**src/rtl/brew_pkg.sv**
```systemverilog
// Shared types and the drink recipe table for the brew sequencer.
package brew_pkg;

    typedef enum logic [1:0] {
        IDLE,
        DISPENSE,
        DONE
    } state_t;

    // Valve phases in dispensing order; the encoding doubles as the valve bit index.
    typedef enum logic [2:0] {
        WATER,
        COFFEE,
        SUGAR,
        MILK,
        CHOCOLATE
    } phase_t;

    // Price in 100-unit coins and per-valve durations in one-second ticks.
    typedef struct packed {
        logic [3:0] price;
        logic [1:0] water;
        logic [1:0] coffee;
        logic [1:0] sugar;
        logic [1:0] milk;
        logic [1:0] chocolate;
    } recipe_t;

    localparam logic [2:0] MAX_TYPE = 3'd4;

    localparam recipe_t RECIPE_TABLE [5] = '{
        '{price: 4'd2, water: 2'd2, coffee: 2'd2, sugar: 2'd0, milk: 2'd0, chocolate: 2'd0},
        '{price: 4'd3, water: 2'd1, coffee: 2'd2, sugar: 2'd0, milk: 2'd2, chocolate: 2'd0},
        '{price: 4'd4, water: 2'd1, coffee: 2'd1, sugar: 2'd1, milk: 2'd1, chocolate: 2'd2},
        '{price: 4'd3, water: 2'd2, coffee: 2'd0, sugar: 2'd1, milk: 2'd0, chocolate: 2'd3},
        '{price: 4'd2, water: 2'd2, coffee: 2'd2, sugar: 2'd1, milk: 2'd0, chocolate: 2'd0}
    };

    function automatic logic type_invalid(input logic [2:0] t);
        return t > MAX_TYPE;
    endfunction

    // Invalid selections map to an all-zero recipe; callers gate on type_invalid().
    function automatic recipe_t recipe_lookup(input logic [2:0] t);
        if (type_invalid(t)) begin
            return '0;
        end
        return RECIPE_TABLE[t];
    endfunction

    function automatic logic [1:0] phase_duration(input recipe_t r, input phase_t p);
        case (p)
            WATER:     return r.water;
            COFFEE:    return r.coffee;
            SUGAR:     return r.sugar;
            MILK:      return r.milk;
            CHOCOLATE: return r.chocolate;
            default:   return 2'd0;
        endcase
    endfunction

    function automatic phase_t next_phase(input phase_t p);
        case (p)
            WATER:   return COFFEE;
            COFFEE:  return SUGAR;
            SUGAR:   return MILK;
            MILK:    return CHOCOLATE;
            default: return CHOCOLATE;
        endcase
    endfunction

    // One-hot valve vector for a phase; zero-duration phases keep every valve closed.
    function automatic logic [4:0] valve_mask(input recipe_t r, input phase_t p);
        if (phase_duration(r, p) == 2'd0) begin
            return 5'b00000;
        end
        return 5'b00001 << p;
    endfunction

endpackage

```
**src/rtl/tick_prescaler.sv**
```systemverilog
// Divides the system clock into a one-cycle tick every TICK_DIV cycles.
module tick_prescaler #(
    parameter int TICK_DIV = 50_000_000
) (
    input  logic clock,
    input  logic reset,
    input  logic clear,
    output logic tick
);

    localparam int CW = (TICK_DIV > 1) ? $clog2(TICK_DIV) : 1;
    localparam logic [CW-1:0] LAST = CW'(TICK_DIV - 1);

    logic [CW-1:0] count_q;

    // Free-running modulo-TICK_DIV counter, restarted by clear on phase entry.
    always_ff @(posedge clock) begin
        // NOTE: sequential state is assigned with <= so every register samples pre-edge values.
        if (!reset || clear) begin
            count_q <= '0;
        end else if (count_q == LAST) begin
            count_q <= '0;
        end else begin
            count_q <= count_q + CW'(1);
        end
    end

    assign tick = (count_q == LAST);

endmodule

```
**src/rtl/brew_sequencer.sv**
```systemverilog
// Coffee machine controller: coin credit, drink validation, change and valve sequencing.
module brew_sequencer
    import brew_pkg::*;
#(
    parameter int TICK_DIV   = 50_000_000,
    parameter int MAX_CREDIT = 9,
    parameter int DONE_TICKS = 2
) (
    input  logic       clock,
    input  logic       reset,
    input  logic       coin_100,
    input  logic       coin_500,
    input  logic [2:0] coffee_type,
    input  logic       confirm,
    output logic [3:0] credit,
    output logic [3:0] change,
    output logic       water,
    output logic       coffee,
    output logic       sugar,
    output logic       milk,
    output logic       chocolate,
    output logic       finished,
    output logic       busy,
    output logic       error
);

    localparam int TW = 8;

    state_t      state_q, state_n;
    phase_t      phase_q, phase_n;
    logic [2:0]  type_q, type_n;
    logic [TW-1:0] ticks_q, ticks_n;
    logic [3:0]  credit_q, credit_n;
    logic [3:0]  change_q, change_n;
    logic [4:0]  valves_q, valves_n;
    logic        finished_q, finished_n;
    logic        busy_q, busy_n;
    logic        error_q, error_n;

    logic        coin_100_q, coin_500_q, confirm_q;
    logic        coin_100_edge, coin_500_edge, coin_edge, confirm_edge;
    logic [3:0]  coin_add;
    logic [4:0]  credit_sum;
    recipe_t     sel, cur_recipe;
    logic [1:0]  cur_dur;
    phase_t      nxt;
    logic        tick, presc_clear;

    tick_prescaler #(
        .TICK_DIV (TICK_DIV)
    ) u_prescaler (
        .clock (clock),
        .reset (reset),
        .clear (presc_clear),
        .tick  (tick)
    );

    // Edge history follows the inputs even in reset, so switches held through reset never fire.
    always_ff @(posedge clock) begin
        // NOTE: these history flops deliberately have no reset branch; loading the live input is their reset value.
        coin_100_q <= coin_100;
        coin_500_q <= coin_500;
        confirm_q  <= confirm;
    end

    assign coin_100_edge = coin_100 & ~coin_100_q;
    assign coin_500_edge = coin_500 & ~coin_500_q;
    assign coin_edge     = coin_100_edge | coin_500_edge;
    assign confirm_edge  = confirm & ~confirm_q;

    assign coin_add   = (coin_100_edge ? 4'd1 : 4'd0) + (coin_500_edge ? 4'd5 : 4'd0);
    assign credit_sum = {1'b0, credit_q} + {1'b0, coin_add};
    assign sel        = recipe_lookup(coffee_type);
    assign cur_recipe = recipe_lookup(type_q);
    assign cur_dur    = phase_duration(cur_recipe, phase_q);
    assign nxt        = next_phase(phase_q);

    // Next-state and registered-output logic for the IDLE / DISPENSE / DONE scheduler.
    always_comb begin
        // NOTE: every variable gets its hold value first so no path can infer a latch.
        state_n     = state_q;
        phase_n     = phase_q;
        type_n      = type_q;
        ticks_n     = ticks_q;
        credit_n    = credit_q;
        change_n    = change_q;
        valves_n    = valves_q;
        finished_n  = finished_q;
        busy_n      = busy_q;
        error_n     = error_q;
        presc_clear = 1'b0;

        case (state_q)
            IDLE: begin
                presc_clear = 1'b1;
                // A coin edge wins over a coincident confirm so money is never dropped.
                if (coin_edge) begin
                    if (credit_sum > 5'(MAX_CREDIT)) begin
                        credit_n = 4'(MAX_CREDIT);
                    end else begin
                        credit_n = credit_sum[3:0];
                    end
                    change_n = 4'd0;
                    error_n  = 1'b0;
                end else if (confirm_edge) begin
                    if (type_invalid(coffee_type) || (credit_q < sel.price)) begin
                        error_n = 1'b1;
                    end else begin
                        change_n = credit_q - sel.price;
                        credit_n = 4'd0;
                        error_n  = 1'b0;
                        type_n   = coffee_type;
                        phase_n  = WATER;
                        state_n  = DISPENSE;
                        busy_n   = 1'b1;
                        ticks_n  = TW'(sel.water);
                        valves_n = valve_mask(sel, WATER);
                    end
                end
            end

            DISPENSE: begin
                if ((cur_dur == 2'd0) || (tick && (ticks_q == TW'(1)))) begin
                    presc_clear = 1'b1;
                    if (phase_q == CHOCOLATE) begin
                        state_n    = DONE;
                        finished_n = 1'b1;
                        valves_n   = 5'b00000;
                        ticks_n    = TW'(DONE_TICKS);
                    end else begin
                        phase_n  = nxt;
                        ticks_n  = TW'(phase_duration(cur_recipe, nxt));
                        valves_n = valve_mask(cur_recipe, nxt);
                    end
                end else if (tick) begin
                    ticks_n = ticks_q - TW'(1);
                end
            end

            DONE: begin
                if (tick) begin
                    if (ticks_q <= TW'(1)) begin
                        state_n     = IDLE;
                        finished_n  = 1'b0;
                        busy_n      = 1'b0;
                        presc_clear = 1'b1;
                    end else begin
                        ticks_n = ticks_q - TW'(1);
                    end
                end
            end

            default: begin
                state_n    = IDLE;
                valves_n   = 5'b00000;
                finished_n = 1'b0;
                busy_n     = 1'b0;
            end
        endcase
    end

    // State and output registers with synchronous active-low reset that aborts any brew.
    always_ff @(posedge clock) begin
        if (!reset) begin
            state_q    <= IDLE;
            phase_q    <= WATER;
            type_q     <= 3'd0;
            ticks_q    <= '0;
            credit_q   <= 4'd0;
            change_q   <= 4'd0;
            valves_q   <= 5'b00000;
            finished_q <= 1'b0;
            busy_q     <= 1'b0;
            error_q    <= 1'b0;
        end else begin
            state_q    <= state_n;
            phase_q    <= phase_n;
            type_q     <= type_n;
            ticks_q    <= ticks_n;
            credit_q   <= credit_n;
            change_q   <= change_n;
            valves_q   <= valves_n;
            finished_q <= finished_n;
            busy_q     <= busy_n;
            error_q    <= error_n;
        end
    end

    assign credit    = credit_q;
    assign change    = change_q;
    assign water     = valves_q[0];
    assign coffee    = valves_q[1];
    assign sugar     = valves_q[2];
    assign milk      = valves_q[3];
    assign chocolate = valves_q[4];
    assign finished  = finished_q;
    assign busy      = busy_q;
    assign error     = error_q;

endmodule

```
**config.mk**
```make
export PLATFORM = ihp-sg13g2
export DESIGN_NAME = brew_sequencer
export DESIGN_NICKNAME = d
export VERILOG_FILES = /design/src/rtl/brew_pkg.sv /design/src/rtl/tick_prescaler.sv /design/src/rtl/brew_sequencer.sv
export SDC_FILE = /design/constraint.sdc
export NUM_CORES = 1
export LEC_CHECK = 0
export BUFFER_PORTS_ARGS = -buffer_cell sg13g2_buf_4
export CORE_UTILIZATION = 43
export CTS_CLUSTER_SIZE = 7
export DETAILED_ROUTE_END_ITERATION = 8
export SYNTH_ARGS = -nofsm -noshare
export SYNTH_HDL_FRONTEND = slang
export SYNTH_SLANG_ARGS = --single-unit
```
**constraint.sdc**
```tcl
create_clock -name clock -period 2.2 [get_ports clock]
set_clock_uncertainty 0.1 [all_clocks]
set_input_delay 0.33 -clock clock [delete_from_list [all_inputs] [get_ports clock]]
set_output_delay 0.33 -clock clock [all_outputs]
set_load 0.03 [all_outputs]
```
==> results of run 1 <==
==> power by group through the flow <==
stage	sequential, mW	clock (mW)	combinational, mW
after global placement	1.56	0	0.148
after floorplan	1.56	0	0.0883
final	1.54	0.873	0.156
after global routing	1.54	0.946	0.175
after detailed placement	1.56	0	0.150
after CTS	1.54	0.894	0.155
==> worst max-delay path, cell delays in order <==
cell                  delay (ns)
sg13g2_dlygate4sd3_1        0.36
sg13g2_buf_4                0.08
sg13g2_nand2b_1             0.14
sg13g2_nand2_1              0.25
sg13g2_o21ai_1              0.34
sg13g2_buf_1                0.23
sg13g2_nor3_1               0.08
sg13g2_a21oi_1              0.10
sg13g2_nor2_1               0.05
==> placed cells by master, fill, tap and decap left out <==
cell type,n
sg13g2_or3_1,4
sg13g2_nand2b_1,7
sg13g2_nand3b_1,1
sg13g2_a21o_1,6
sg13g2_buf_4,24
sg13g2_nor3_2,1
sg13g2_nand4_1,7
sg13g2_nand3_1,12
sg13g2_o21ai_1,29
sg13g2_tiehi,61
sg13g2_nor3_1,9
sg13g2_and4_2,1
sg13g2_buf_1,24
sg13g2_dfrbpq_1,61
sg13g2_inv_1,15
sg13g2_and4_1,8
sg13g2_nor4_1,4
sg13g2_buf_8,16
sg13g2_and3_1,6
sg13g2_xnor2_1,16
sg13g2_a21oi_1,43
sg13g2_and2_1,12
sg13g2_a22oi_1,9
sg13g2_nor2b_1,18
sg13g2_nand2_1,41
sg13g2_or2_1,5
sg13g2_dlygate4sd3_1,3
sg13g2_nor2_1,62
sg13g2_a221oi_1,6
sg13g2_xor2_1,13
==> area by class of cell <==
cell class | instances | area (µm²)
clock buffers | 17 | 392
inverters | 12 | 65.3
clock inverters | 3 | 16.3
fillers | 817 | 6590
multi-input cells | 320 | 3060
flip-flops and latches | 61 | 2990
repair buffers | 50 | 557
tie cells | 61 | 443
==> flip-flops by register name (all words and copies together), names as in the netlist <==
| name | count |
|---|---|
| change | 4 |
| finished | 1 |
| type_q | 3 |
| ticks_q | 8 |
| state_q | 2 |
| credit | 4 |
| coin_500_q | 1 |
| u_prescaler.count_q | 26 |
| busy | 1 |
| phase_q | 3 |
| error | 1 |
| coin_100_q | 1 |
| confirm_q | 1 |
| valves_q | 5 |
==> per-stage QoR <==
step | instances | setup slack [ns] | hold slack [ns]
after global placement | 501 | 0.405 | 0.180
after global routing | 524 | 0.172 | 0.0651
after detailed placement | 501 | 0.344 | 0.188
after CTS | 524 | 0.368 | 0.0734
final | 524 | 0.368 | 0.0865
after floorplan | 472 | 0.633 | 0.180
==> path summary, 6_finish.rpt <==
path / startpoint / slack, ns / cells after the start / endpoint
hold reg to reg: error$_SDFFE_PN0P_ / 0.19 / 2 / error$_SDFFE_PN0P_
setup reg to reg: type_q[0]$_SDFFE_PN0P_ / 0.38 / 10 / ticks_q[4]$_SDFFE_PN0P_
setup / recovery: coin_100 / 0.37 / 9 / change[2]$_SDFFE_PN0P_
hold / removal: reset / 0.09 / 3 / error$_SDFFE_PN0P_
==> timing repair <==
| action | CTS | global route |
|---|---|---|
| endpoints found under the hold margin | 3 | 0 |
| hold buffers | 3 | 0 |
| setup endpoints to repair | 0 | 0 |
| resized for setup | 0 | 0 |
==> per-layer routing <==
| metal | track usage [%] | up-vias | part of all wire, % |
|---|---|---|---|
| Metal1 | - | 1627 | - |
| Metal2 | 17.1 | 1350 | 55 |
| Metal3 | 9.75 | 49 | 42 |
| Metal4 | 0.113 | 0 | 3.0 |
| Metal5 | 0 | - | 0 |
==> cell families (layout without fill, tap and decap cells) <==
family	count (synthesis)	after routing
DFF	61	61
other	1	61
xor gates and xnor gates	29	29
and+or+nand+nor	198	198
buffers and inverters	30	82
AOI/OAI and AO/OA	93	93
==> summary.txt, run 1 <==
HOLD PATH
----------------------------------------------------------------------------------------
Min-delay worst type                                                              in2reg

ROUTING
----------------------------------------------------------------------------------------
Via/cell ratio                                                                      5.77
Final Routed Wirelength                                                        10,800 µm
DR WL Metal4                                                                      327 µm
Remaining antenna violation count                                                      0
Metal3 WL post-DR                                                                4480 µm
Count of TritonRoute iterations in the first routing pass                              4
Final routed wire length divided by cell count                                   20.5 µm
Number of vias after detailed routing                                              3,026
Starting DRC count in detailed routing                                               153
DRC violation count after routing                                                      0
Metal2 Routed Length                                                             5950 µm

CLOCK TREE
----------------------------------------------------------------------------------------
Clock buffers created by TritonCTS                                                    17
# clock sinks                                                                         61
Number of buffers between clock root and the deepest sink                              2
Number of levels in the clock H-tree                                                   4
Post CTS Setup Buffer Count                                                            0
CTS tree                                                                           built
Clock tree root driver cell                                                 sg13g2_buf_4
Clock slew at the register clock pins of the worst setup and hold paths          0.03 ns
Clock latency at the later pin of the worst-skew pair                            0.33 ns

FINISH
----------------------------------------------------------------------------------------
N_diodes                                                                               0
Layout overhead on the synthesized area                                            19.3%
Utilization of the core after routing                                              53.3%
Post-route cell area                                                         0.00752 mm²
Net total in the final layout                                                        531
Share of layout cells above drive strength 1                                       8.02%

WORST SETUP PATH
----------------------------------------------------------------------------------------
Critical path capture point type                                                    flop
Crit Path Max Fanout                                                                   8
Critical path startpoint category                                             input port
Arrival time reported for the critical path endpoint                             1.95 ns
Worst setup path class                                                            in2reg
Worst endpoint required time                                                     2.31 ns

GRT
----------------------------------------------------------------------------------------
Total routing resource utilization after global routing                            6.52%
Antenna violations before repair                                                       0
Pin count of the biggest net entering global routing                                  17
Vias in the first global route                                                     3,075
Grt ovf                                                                                0
First-pass GRT wire length                                                     18,100 µm

PLACE
----------------------------------------------------------------------------------------
Placed wire-length estimate                                                      8120 µm
Area after detailed placement                                                0.00707 mm²
Final weighted congestion in routability-driven placement                          0.436
Port buffer count                                                                     23

TIMING
----------------------------------------------------------------------------------------
Fin. max-slew vios                                                                     0
Peak clock frequency supported by timing                                         546 MHz
Slew headroom                                                                      87.3%
Fin crit period                                                                  1.83 ns
Setup repair after global routing missed its margin                                false
Worst Max-Slew Pin Slew                                                         0.319 ns
Setup violation total in the final timing report                                       0
Number of max-fanout violations in the final report                                    1
Portion of the clock cycle consumed by the worst path in the final layout          83.3%
Final TNS setup                                                                     0 ns
Final Hold Fails                                                                       0

SYNTHESIS
----------------------------------------------------------------------------------------
Most used standard cells in the synthesized netlist                         62 x sg13g2_nor2_1, 61 x sg13g2_dfrbpq_1, 43 x sg13g2_a21oi_1
Sequential cell area fraction in the yosys report                                  47.4%
Area of the mapped netlist                                                   0.00631 mm²
Post-synth top area share                                                          47.4%
Most common cell in the netlist                                             sg13g2_nor2_1
Synth Area per Inst                                                             15.3 µm²
Main combinational cell family by area after synthesis                      simple AND/OR/NAND/NOR gates
Simple-Gate Fraction of Synth Area                                                 27.4%
Leading post-synthesis cells by cell area                                   sg13g2_dfrbpq_1 47%, sg13g2_nor2_1 7.1%, sg13g2_a21oi_1 6.2%
Synth Warn #                                                                           1
Synthesized flop and latch total                                                      61
Fraction of synthesized area in multiplexers                                          0%
Post-synthesis xor/xnor area fraction                                              6.68%
Fraction of the mapped netlist area in compound gates                              14.5%
Number of standard cells after synthesis                                             412
Synth area leader                                                           sg13g2_dfrbpq_1
Number of distinct library cells after synthesis                                      30
Prevailing post-synth register cell                                         sg13g2_dfrbpq_1

STATUS
----------------------------------------------------------------------------------------
Run status                                                                  complete, but fails checks
Violations in the final reports                                             fanout limit

POWER AND IR DROP
----------------------------------------------------------------------------------------
Total design power                                                               2.57 mW
VDD IR-drop max                                                                  3.77 mV
Internal cell power                                                              2.14 mW
Leakage power summed over all cells                                               442 nW
Share of power burned in registers                                                 60.0%
Net switching power                                                             0.433 mW
Comb pwr share                                                                      6.1%
Power Density                                                                 342 mW/mm²
Switching Fraction                                                                 16.8%
Proportion of power drawn by the clock network                                     34.0%

DIE
----------------------------------------------------------------------------------------
Number of standard-cell rows in the floorplan                                         31
Die boundary height                                                               156 µm
# Taps                                                                                 0
Initial cell density of the core                                                   44.7%
Overall die area                                                              0.0244 mm²
Number of I/O pins                                                                    24
Core area                                                                     0.0141 mm²
X dimension of the die                                                            156 µm

FLOW RUN
----------------------------------------------------------------------------------------
Max-Cap Viols                                                                          0

Power figures use the tool's default switching activity.
==> inputs of run 2 (changes only) <==
clock period = 1.8 ns   (was 2.2 ns; I/O delays follow)
==> run 2 against run 1 <==
Compared with the run above:
- the flow still finishes with violations (fanout limit)
- register-to-register slack got worse by 0.23 ns
- critical path type unchanged
- final area rose by 1.2%
- sequential share of layout area fell by 0.47 points
- utilization rose by 0.64 points
- die area did not move
- non-clock buffer count rose by 9
==> summary.txt, run 2 (synthesized netlist as in run 1, its figures left out) <==
GRT
----------------------------------------------------------------------------------------
Vias in the first global route                                                     3,175
Antenna violations before repair                                                       0
First-pass GRT wire length                                                     18,400 µm
Total routing resource utilization after global routing                            6.44%
Pin count of the biggest net entering global routing                                  17
Grt ovf                                                                                0

STATUS
----------------------------------------------------------------------------------------
Run status                                                                  complete, but fails checks
Violations in the final reports                                             fanout limit

PLACE
----------------------------------------------------------------------------------------
Port buffer count                                                                     23
Placed wire-length estimate                                                      8190 µm
Final weighted congestion in routability-driven placement                          0.436
DP Worst Slack                                                                 0.0393 ns

FINISH
----------------------------------------------------------------------------------------
N_diodes                                                                               0
Largest Register                                                            u_prescaler.count_q
Layout overhead on the synthesized area                                            20.8%
Commonest cells after routing, fill and taps aside                          62 x sg13g2_nor2_1, 61 x sg13g2_dfrbpq_1, 61 x sg13g2_tiehi
Commonest non-fill, non-tap cell in the layout                              sg13g2_nor2_1
FF/Latch Area                                                                0.00299 mm²
Number of flip-flops under the largest register name                                  26
Count of fill cells added during filler insertion                                    836
Area taken by multi-input logic gates                                        0.00307 mm²
Share of layout cells above drive strength 1                                       9.01%
Net total in the final layout                                                        540
Top flop regs                                                               u_prescaler.count_q: 26 flops, ticks_q: 8 flops, valves_q: 5 flops

DIE
----------------------------------------------------------------------------------------
Number of I/O pins                                                                    24
# Taps                                                                                 0
X dimension of the die                                                            156 µm
Number of standard-cell rows in the floorplan                                         31
Overall die area                                                              0.0244 mm²
Core area                                                                     0.0141 mm²
Initial cell density of the core                                                   44.7%
Die boundary height                                                               156 µm

WORST SETUP PATH
----------------------------------------------------------------------------------------
Critical path capture point type                                                    flop
Last element of the critical path                                           phase_q[0]$_SDFFE_PN0P_
Critical path startpoint category                                             input port
R2R depth                                                                              9
Startpoint of the worst register-to-register path                           u_prescaler.count_q[0]$_SDFF_PP0_
First element of the critical path                                               confirm
Arrival time reported for the critical path endpoint                             1.75 ns
Worst reg-to-reg setup slack                                                     0.15 ns
Crit Path Max Fanout                                                                   6
Worst endpoint required time                                                     1.91 ns
Worst setup path class                                                            in2reg
RR Endpoint                                                                 ticks_q[7]$_SDFFE_PN0P_

FLOW RUN
----------------------------------------------------------------------------------------
Max-Cap Viols                                                                          0

TIMING
----------------------------------------------------------------------------------------
Fin crit period                                                                  1.65 ns
Setup violation total in the final timing report                                       0
Peak clock frequency supported by timing                                         608 MHz
Worst Max-Slew Pin Slew                                                         0.244 ns
Slew headroom                                                                      90.3%
Final Hold Slack                                                               0.0317 ns
Setup ws final                                                                  0.154 ns
Final Hold Fails                                                                       0
Fin. max-slew vios                                                                     0
Number of max-fanout violations in the final report                                    1
Portion of the clock cycle consumed by the worst path in the final layout          91.4%

CLOCK TREE
----------------------------------------------------------------------------------------
Clock slew at the register clock pins of the worst setup and hold paths          0.03 ns
Number of buffers between clock root and the deepest sink                              2
Clock tree root driver cell                                                 sg13g2_buf_4
CTS tree                                                                           built
Clock buffers created by TritonCTS                                                    17
Clock latency at the later pin of the worst-skew pair                            0.33 ns
# clock sinks                                                                         61
Number of levels in the clock H-tree                                                   4

ROUTING
----------------------------------------------------------------------------------------
Metal3 WL post-DR                                                                4420 µm
Final Routed Wirelength                                                        10,600 µm
Count of TritonRoute iterations in the first routing pass                              4
DR WL Metal4                                                                      223 µm
Remaining antenna violation count                                                      0
Starting DRC count in detailed routing                                               179
Metal2 Routed Length                                                             5960 µm
DRC violation count after routing                                                      0
Final routed wire length divided by cell count                                   19.9 µm
Number of vias after detailed routing                                              3,060
Via/cell ratio                                                                      5.74

HOLD PATH
----------------------------------------------------------------------------------------
Min-delay worst type                                                              in2reg

POWER AND IR DROP
----------------------------------------------------------------------------------------
Power Density                                                                 412 mW/mm²
Leakage power summed over all cells                                               435 nW
VDD IR-drop max                                                                  4.62 mV
Total design power                                                               3.14 mW

## run 2: what timing repair did
action                     CTS  global route
setup buffers                0             2
resized for setup            0             3
hold endpoints to repair     3             0
hold buffers                 3             0
setup endpoints to repair    0            14
## run 2: worst min path at each step
stage | start | end | slack (ns) | cells past startpoint
6_report | reset | error$_SDFFE_PN0P_ | 0.03 | 3
5_1_grt | reset | error$_SDFFE_PN0P_ | 0.02 | 3
4_1_cts | reset | error$_SDFFE_PN0P_ | 0.02 | 3
3_5_place_dp | valves_q[2]$_SDFFE_PN0P_ | valves_q[2]$_SDFFE_PN0P_ | 0.19 | 2
3_3_place_gp | error$_SDFFE_PN0P_ | error$_SDFFE_PN0P_ | 0.18 | 2
2_1_floorplan | u_prescaler.count_q[15]$_SDFF_PP0_ | u_prescaler.count_q[15]$_SDFF_PP0_ | 0.18 | 2
## run 2: critical path: stages
cell	delay (ns)
sg13g2_dlygate4sd3_1	0.35
sg13g2_buf_4	0.09
sg13g2_nor2b_1	0.18
sg13g2_nand4_1	0.17
sg13g2_a21oi_2	0.12
sg13g2_buf_1	0.10
sg13g2_and2_1	0.17
sg13g2_o21ai_1	0.12
sg13g2_a22oi_1	0.13
sg13g2_nor2_1	0.05
## run 2: final cells by class
| type | instances | share of cell area, % |
|---|---|---|
| flip-flops and latches | 61 | 39.2 |
| multi-input cells | 320 | 40.3 |
| inverters | 12 | 0.858 |
| clock inverters | 3 | 0.214 |
| clock buffers | 17 | 5.15 |
| tie cells | 61 | 5.81 |
| repair buffers | 59 | 8.39 |
## run 2: stage by stage
| stage | instance area [µm²] | utilization (%) | std cells | setup TNS (ns) |
|---|---|---|---|---|
| floorplan | 6740 | - | 472 | 0 |
| global placement | 7120 | 50.4 | 508 | 0 |
| detailed placement | 7120 | 50.4 | 508 | 0 |
| CTS | 7580 | 53.7 | 531 | 0 |
| global route | 7620 | 53.9 | 533 | -0.00503 |
| finish | 7620 | 53.9 | 533 | 0 |
## run 2: where the power goes
group	internal [mW]	switching [mW]	total [mW]
combinational	0.0762	0.121	0.198
sequential	1.87	0.0136	1.88
clock	0.673	0.386	1.06
## run 2: layer usage
layer | GRT usage (%) | part of all wire, %
Metal4 | 0 | 2.1
Metal2 | 16.4 | 56
Metal5 | 0 | 0
Metal3 | 10.1 | 42
==> inputs of run 3 (changes only) <==
SYNTH_HIERARCHICAL = 1   (was unset)
==> run 3 against run 2 <==
Compared with the run above:
- the flow still finishes with violations (fanout limit)
- via count increased by 4.2%
- sequential power about the same
- power up 0.65%
- worst setup slack got worse by 0.12 ns
- cell count is 8.4% higher
- synthesized cell count up 2.2%
- critical endpoint is now ticks_q[5]$_SDFFE_PN0P_
- critical path type is now reg2reg
- fmax fell by 7.0%
- non-clock buffer count rose by 29
- clock power grew 9%
- routed wire length up 6.1%
- worst hold slack improved by 0.050 ns
- first-iteration DRC count down 6.1%
==> summary.txt, run 3 <==
STATUS
----------------------------------------------------------------------------------------
Run status                                                                  complete, but fails checks
Violations in the final reports                                             fanout limit

TIMING
----------------------------------------------------------------------------------------
Final TNS setup                                                                     0 ns
Final Hold Fails                                                                       0
Worst Max-Slew Pin Slew                                                         0.343 ns
Portion of the clock cycle consumed by the worst path in the final layout          98.4%
Final Hold Slack                                                               0.0816 ns
Fin. max-slew vios                                                                     0
Setup violation total in the final timing report                                       0
Slew headroom                                                                      86.3%
Fin crit period                                                                  1.77 ns
Peak clock frequency supported by timing                                         565 MHz
Number of max-fanout violations in the final report                                    1
Setup repair after global routing missed its margin                                 true

CLOCK TREE
----------------------------------------------------------------------------------------
Clock latency at the later pin of the worst-skew pair                            0.33 ns
Number of levels in the clock H-tree                                                   4
Clock buffers created by TritonCTS                                                    17
Number of buffers between clock root and the deepest sink                              2
Clock slew at the register clock pins of the worst setup and hold paths          0.03 ns
Clock tree root driver cell                                                 sg13g2_buf_4
# clock sinks                                                                         61
CTS tree                                                                           built

FINISH
----------------------------------------------------------------------------------------
Net total in the final layout                                                        574
Number of flip-flops under the largest register name                                  26
Commonest non-fill, non-tap cell in the layout                              sg13g2_tiehi
Largest Register                                                            u_prescaler/count_q
Commonest cells after routing, fill and taps aside                          61 x sg13g2_tiehi, 60 x sg13g2_buf_1, 56 x sg13g2_dfrbpq_1
Share of layout cells above drive strength 1                                       13.5%
Top flop regs                                                               u_prescaler/count_q: 26 flops, ticks_q: 8 flops, valves_q: 5 flops
Layout overhead on the synthesized area                                            24.5%
N_diodes                                                                               0

DIE
----------------------------------------------------------------------------------------
Overall die area                                                              0.0250 mm²
X dimension of the die                                                            158 µm
# Taps                                                                                 0
Core area                                                                     0.0148 mm²
Die boundary height                                                               158 µm
Number of I/O pins                                                                    24
Number of standard-cell rows in the floorplan                                         32
Initial cell density of the core                                                   44.0%

ROUTING
----------------------------------------------------------------------------------------
DRC violation count after routing                                                      0
Via/cell ratio                                                                      5.51
Final routed wire length divided by cell count                                   19.5 µm
Number of vias after detailed routing                                              3,187
Starting DRC count in detailed routing                                               168
Remaining antenna violation count                                                      0
Final Routed Wirelength                                                        11,300 µm
Count of TritonRoute iterations in the first routing pass                              4

WORST SETUP PATH
----------------------------------------------------------------------------------------
Worst setup path class                                                           reg2reg
CP max stage delay                                                               0.19 ns
Critical Path, Cell by Cell                                                 nand4_1 > nor3_2 > and4_1 > nor2b_1 > and4_1 > buf_2 > nand2b_1 > o21ai_1 > buf_2 > a21o_1 > a22oi_1 > nor2_1
Arrival time reported for the critical path endpoint                             1.88 ns
Worst endpoint required time                                                     1.91 ns
Critical path capture point type                                                    flop
Critical path startpoint category                                                   flop
Worst-path cell with the longest stage delay                                sg13g2_and4_1
Crit Path Max Fanout                                                                   5
First element of the critical path                                          u_prescaler/count_q[23]$_SDFF_PP0_
Startpoint of the worst register-to-register path                           u_prescaler/count_q[23]$_SDFF_PP0_

FLOW RUN
----------------------------------------------------------------------------------------
Max-Cap Viols                                                                          0

SYNTHESIS
----------------------------------------------------------------------------------------
Synth Area per Inst                                                             15.5 µm²
Synth Warn #                                                                           4
Fraction of the mapped netlist area in compound gates                              13.6%
Main combinational cell family by area after synthesis                      simple AND/OR/NAND/NOR gates
Most used standard cells in the synthesized netlist                         61 x sg13g2_dfrbpq_1, 61 x sg13g2_nor2_1, 35 x sg13g2_a21oi_1
Synthesized flop and latch total                                                      61
Sequential cell area fraction in the yosys report                                  45.9%
Synth area leader                                                           sg13g2_dfrbpq_1
Leading post-synthesis cells by cell area                                   sg13g2_dfrbpq_1 46%, sg13g2_nor2_1 6.8%, sg13g2_a21oi_1 4.9%
Fraction of synthesized area in multiplexers                                      0.835%
Simple-Gate Fraction of Synth Area                                                 26.6%
Number of standard cells after synthesis                                             421
Post-synthesis xor/xnor area fraction                                              6.91%
Post-synth top area share                                                          45.9%
Area of the mapped netlist                                                   0.00652 mm²
Prevailing post-synth register cell                                         sg13g2_dfrbpq_1
Number of distinct library cells after synthesis                                      34

GRT
----------------------------------------------------------------------------------------
Total routing resource utilization after global routing                            6.52%
Antenna violations before repair                                                       0
Grt ovf                                                                                0
Pin count of the biggest net entering global routing                                  17
Vias in the first global route                                                     3,259
First-pass GRT wire length                                                     18,600 µm

PLACE
----------------------------------------------------------------------------------------
Port buffer count                                                                     23
Final weighted congestion in routability-driven placement                          0.485
Placed wire-length estimate                                                      8670 µm

POWER AND IR DROP
----------------------------------------------------------------------------------------
Power Density                                                                 389 mW/mm²
Internal cell power                                                              2.65 mW
VDD IR-drop max                                                                  9.52 mV
Proportion of power drawn by the clock network                                     36.6%
Comb pwr share                                                                      4.5%
Switching Fraction                                                                 16.1%
Leakage power summed over all cells                                               457 nW
Net switching power                                                             0.507 mW
Share of power burned in registers                                                 58.9%

HOLD PATH
----------------------------------------------------------------------------------------
Min-delay worst type                                                              in2reg
Hold Crit Start                                                             coffee_type[2]

[run 3: cell types whose count changed in the layout (fill, tap and decap cells not counted), moves of 10 or more]
cell,change
sg13g2_nand2b_1,+10
sg13g2_nor2_2,+15
sg13g2_nand2_1,-13
sg13g2_buf_1,+30
sg13g2_nor2_1,-12
[run 3: layer usage]
layer | vias to the layer above | routed length (µm) | global-route usage [%]
Metal4 | 0 | 366 | 0.293
Metal3 | 75 | 4940 | 10.7
Metal1 | 1732 | - | -
Metal2 | 1380 | 5940 | 15.7
Metal5 | - | 0 | 0
[run 3: timing repair]
item / CTS / global route
setup endpoints to repair: 8 / 30
endpoints found under the hold margin: 3 / 1
hold buffers: 3 / 1
pin swaps: 0 / 24
cloned: 0 / 0
gates resized for setup: 1 / 21
setup buffers: 0 / 7
[run 3: through the flow]
| step | instance area [µm²] | worst slack [ns] | utilization, % | total power [mW] | cells |
|---|---|---|---|---|---|
| 4_1_cts | 7960 | 0.0179 | 53.8 | 3.18 | 570 |
| 6_report | 8110 | 0.0295 | 54.8 | 3.16 | 578 |
| 3_3_place_gp | 7420 | 0.0505 | 50.1 | 2.01 | 536 |
| 5_1_grt | 8110 | -0.0962 | 54.8 | 3.27 | 578 |
| 2_1_floorplan | 7000 | -0.0521 | - | 1.96 | 480 |
| 3_5_place_dp | 7420 | -0.00383 | 50.1 | 2.01 | 536 |
[run 3: kinds of logic after synthesis]
logic type,after synthesis
flip-flops,61
XOR/XNOR,31
multiplexers,3
AND/OR/NAND/NOR,196
buffers and inverters,39
AO/OA/AOI/OAI,89
other,2
[run 3: power groups by stage]
| stage | sequential, mW | combinational [mW] | clock [mW] |
|---|---|---|---|
| floorplan | 1.88 | 0.0794 | 0 |
| global placement | 1.88 | 0.129 | 0 |
| global route | 1.86 | 0.158 | 1.26 |
| finish | 1.86 | 0.142 | 1.16 |
| CTS | 1.86 | 0.137 | 1.18 |
| detailed placement | 1.88 | 0.132 | 0 |
[run 3: worst paths after layout]
path,endpoint,slack (ns),depth (start not counted)
worst max register to register,ticks_q[5]$_SDFFE_PN0P_,0.03,12
worst min register to register,busy$_SDFFE_PN0P_,0.19,2
worst min-delay path,type_q[2]$_SDFFE_PN0P_,0.08,5
worst max-delay path,ticks_q[5]$_SDFFE_PN0P_,0.03,12
[run 3: area by class of cell]
| cell class | instances | area, µm² |
|---|---|---|
| Clock buffer | 28 | 472 |
| Clock inverter | 3 | 16.3 |
| Fill cell | 852 | 6700 |
| Inverter | 18 | 103 |
| Multi-Input combinational cell | 319 | 3170 |
| Sequential cell | 61 | 3000 |
| Tie cell | 61 | 443 |
| Timing Repair Buffer | 88 | 907 |
[run 3: critical path: cells and delay by family, from the launching register on]
kind	cells	cell delay, ns
compound gates	3	0.33
buf+inv	2	0.21
flops	1	0.18
simple gates	7	0.83
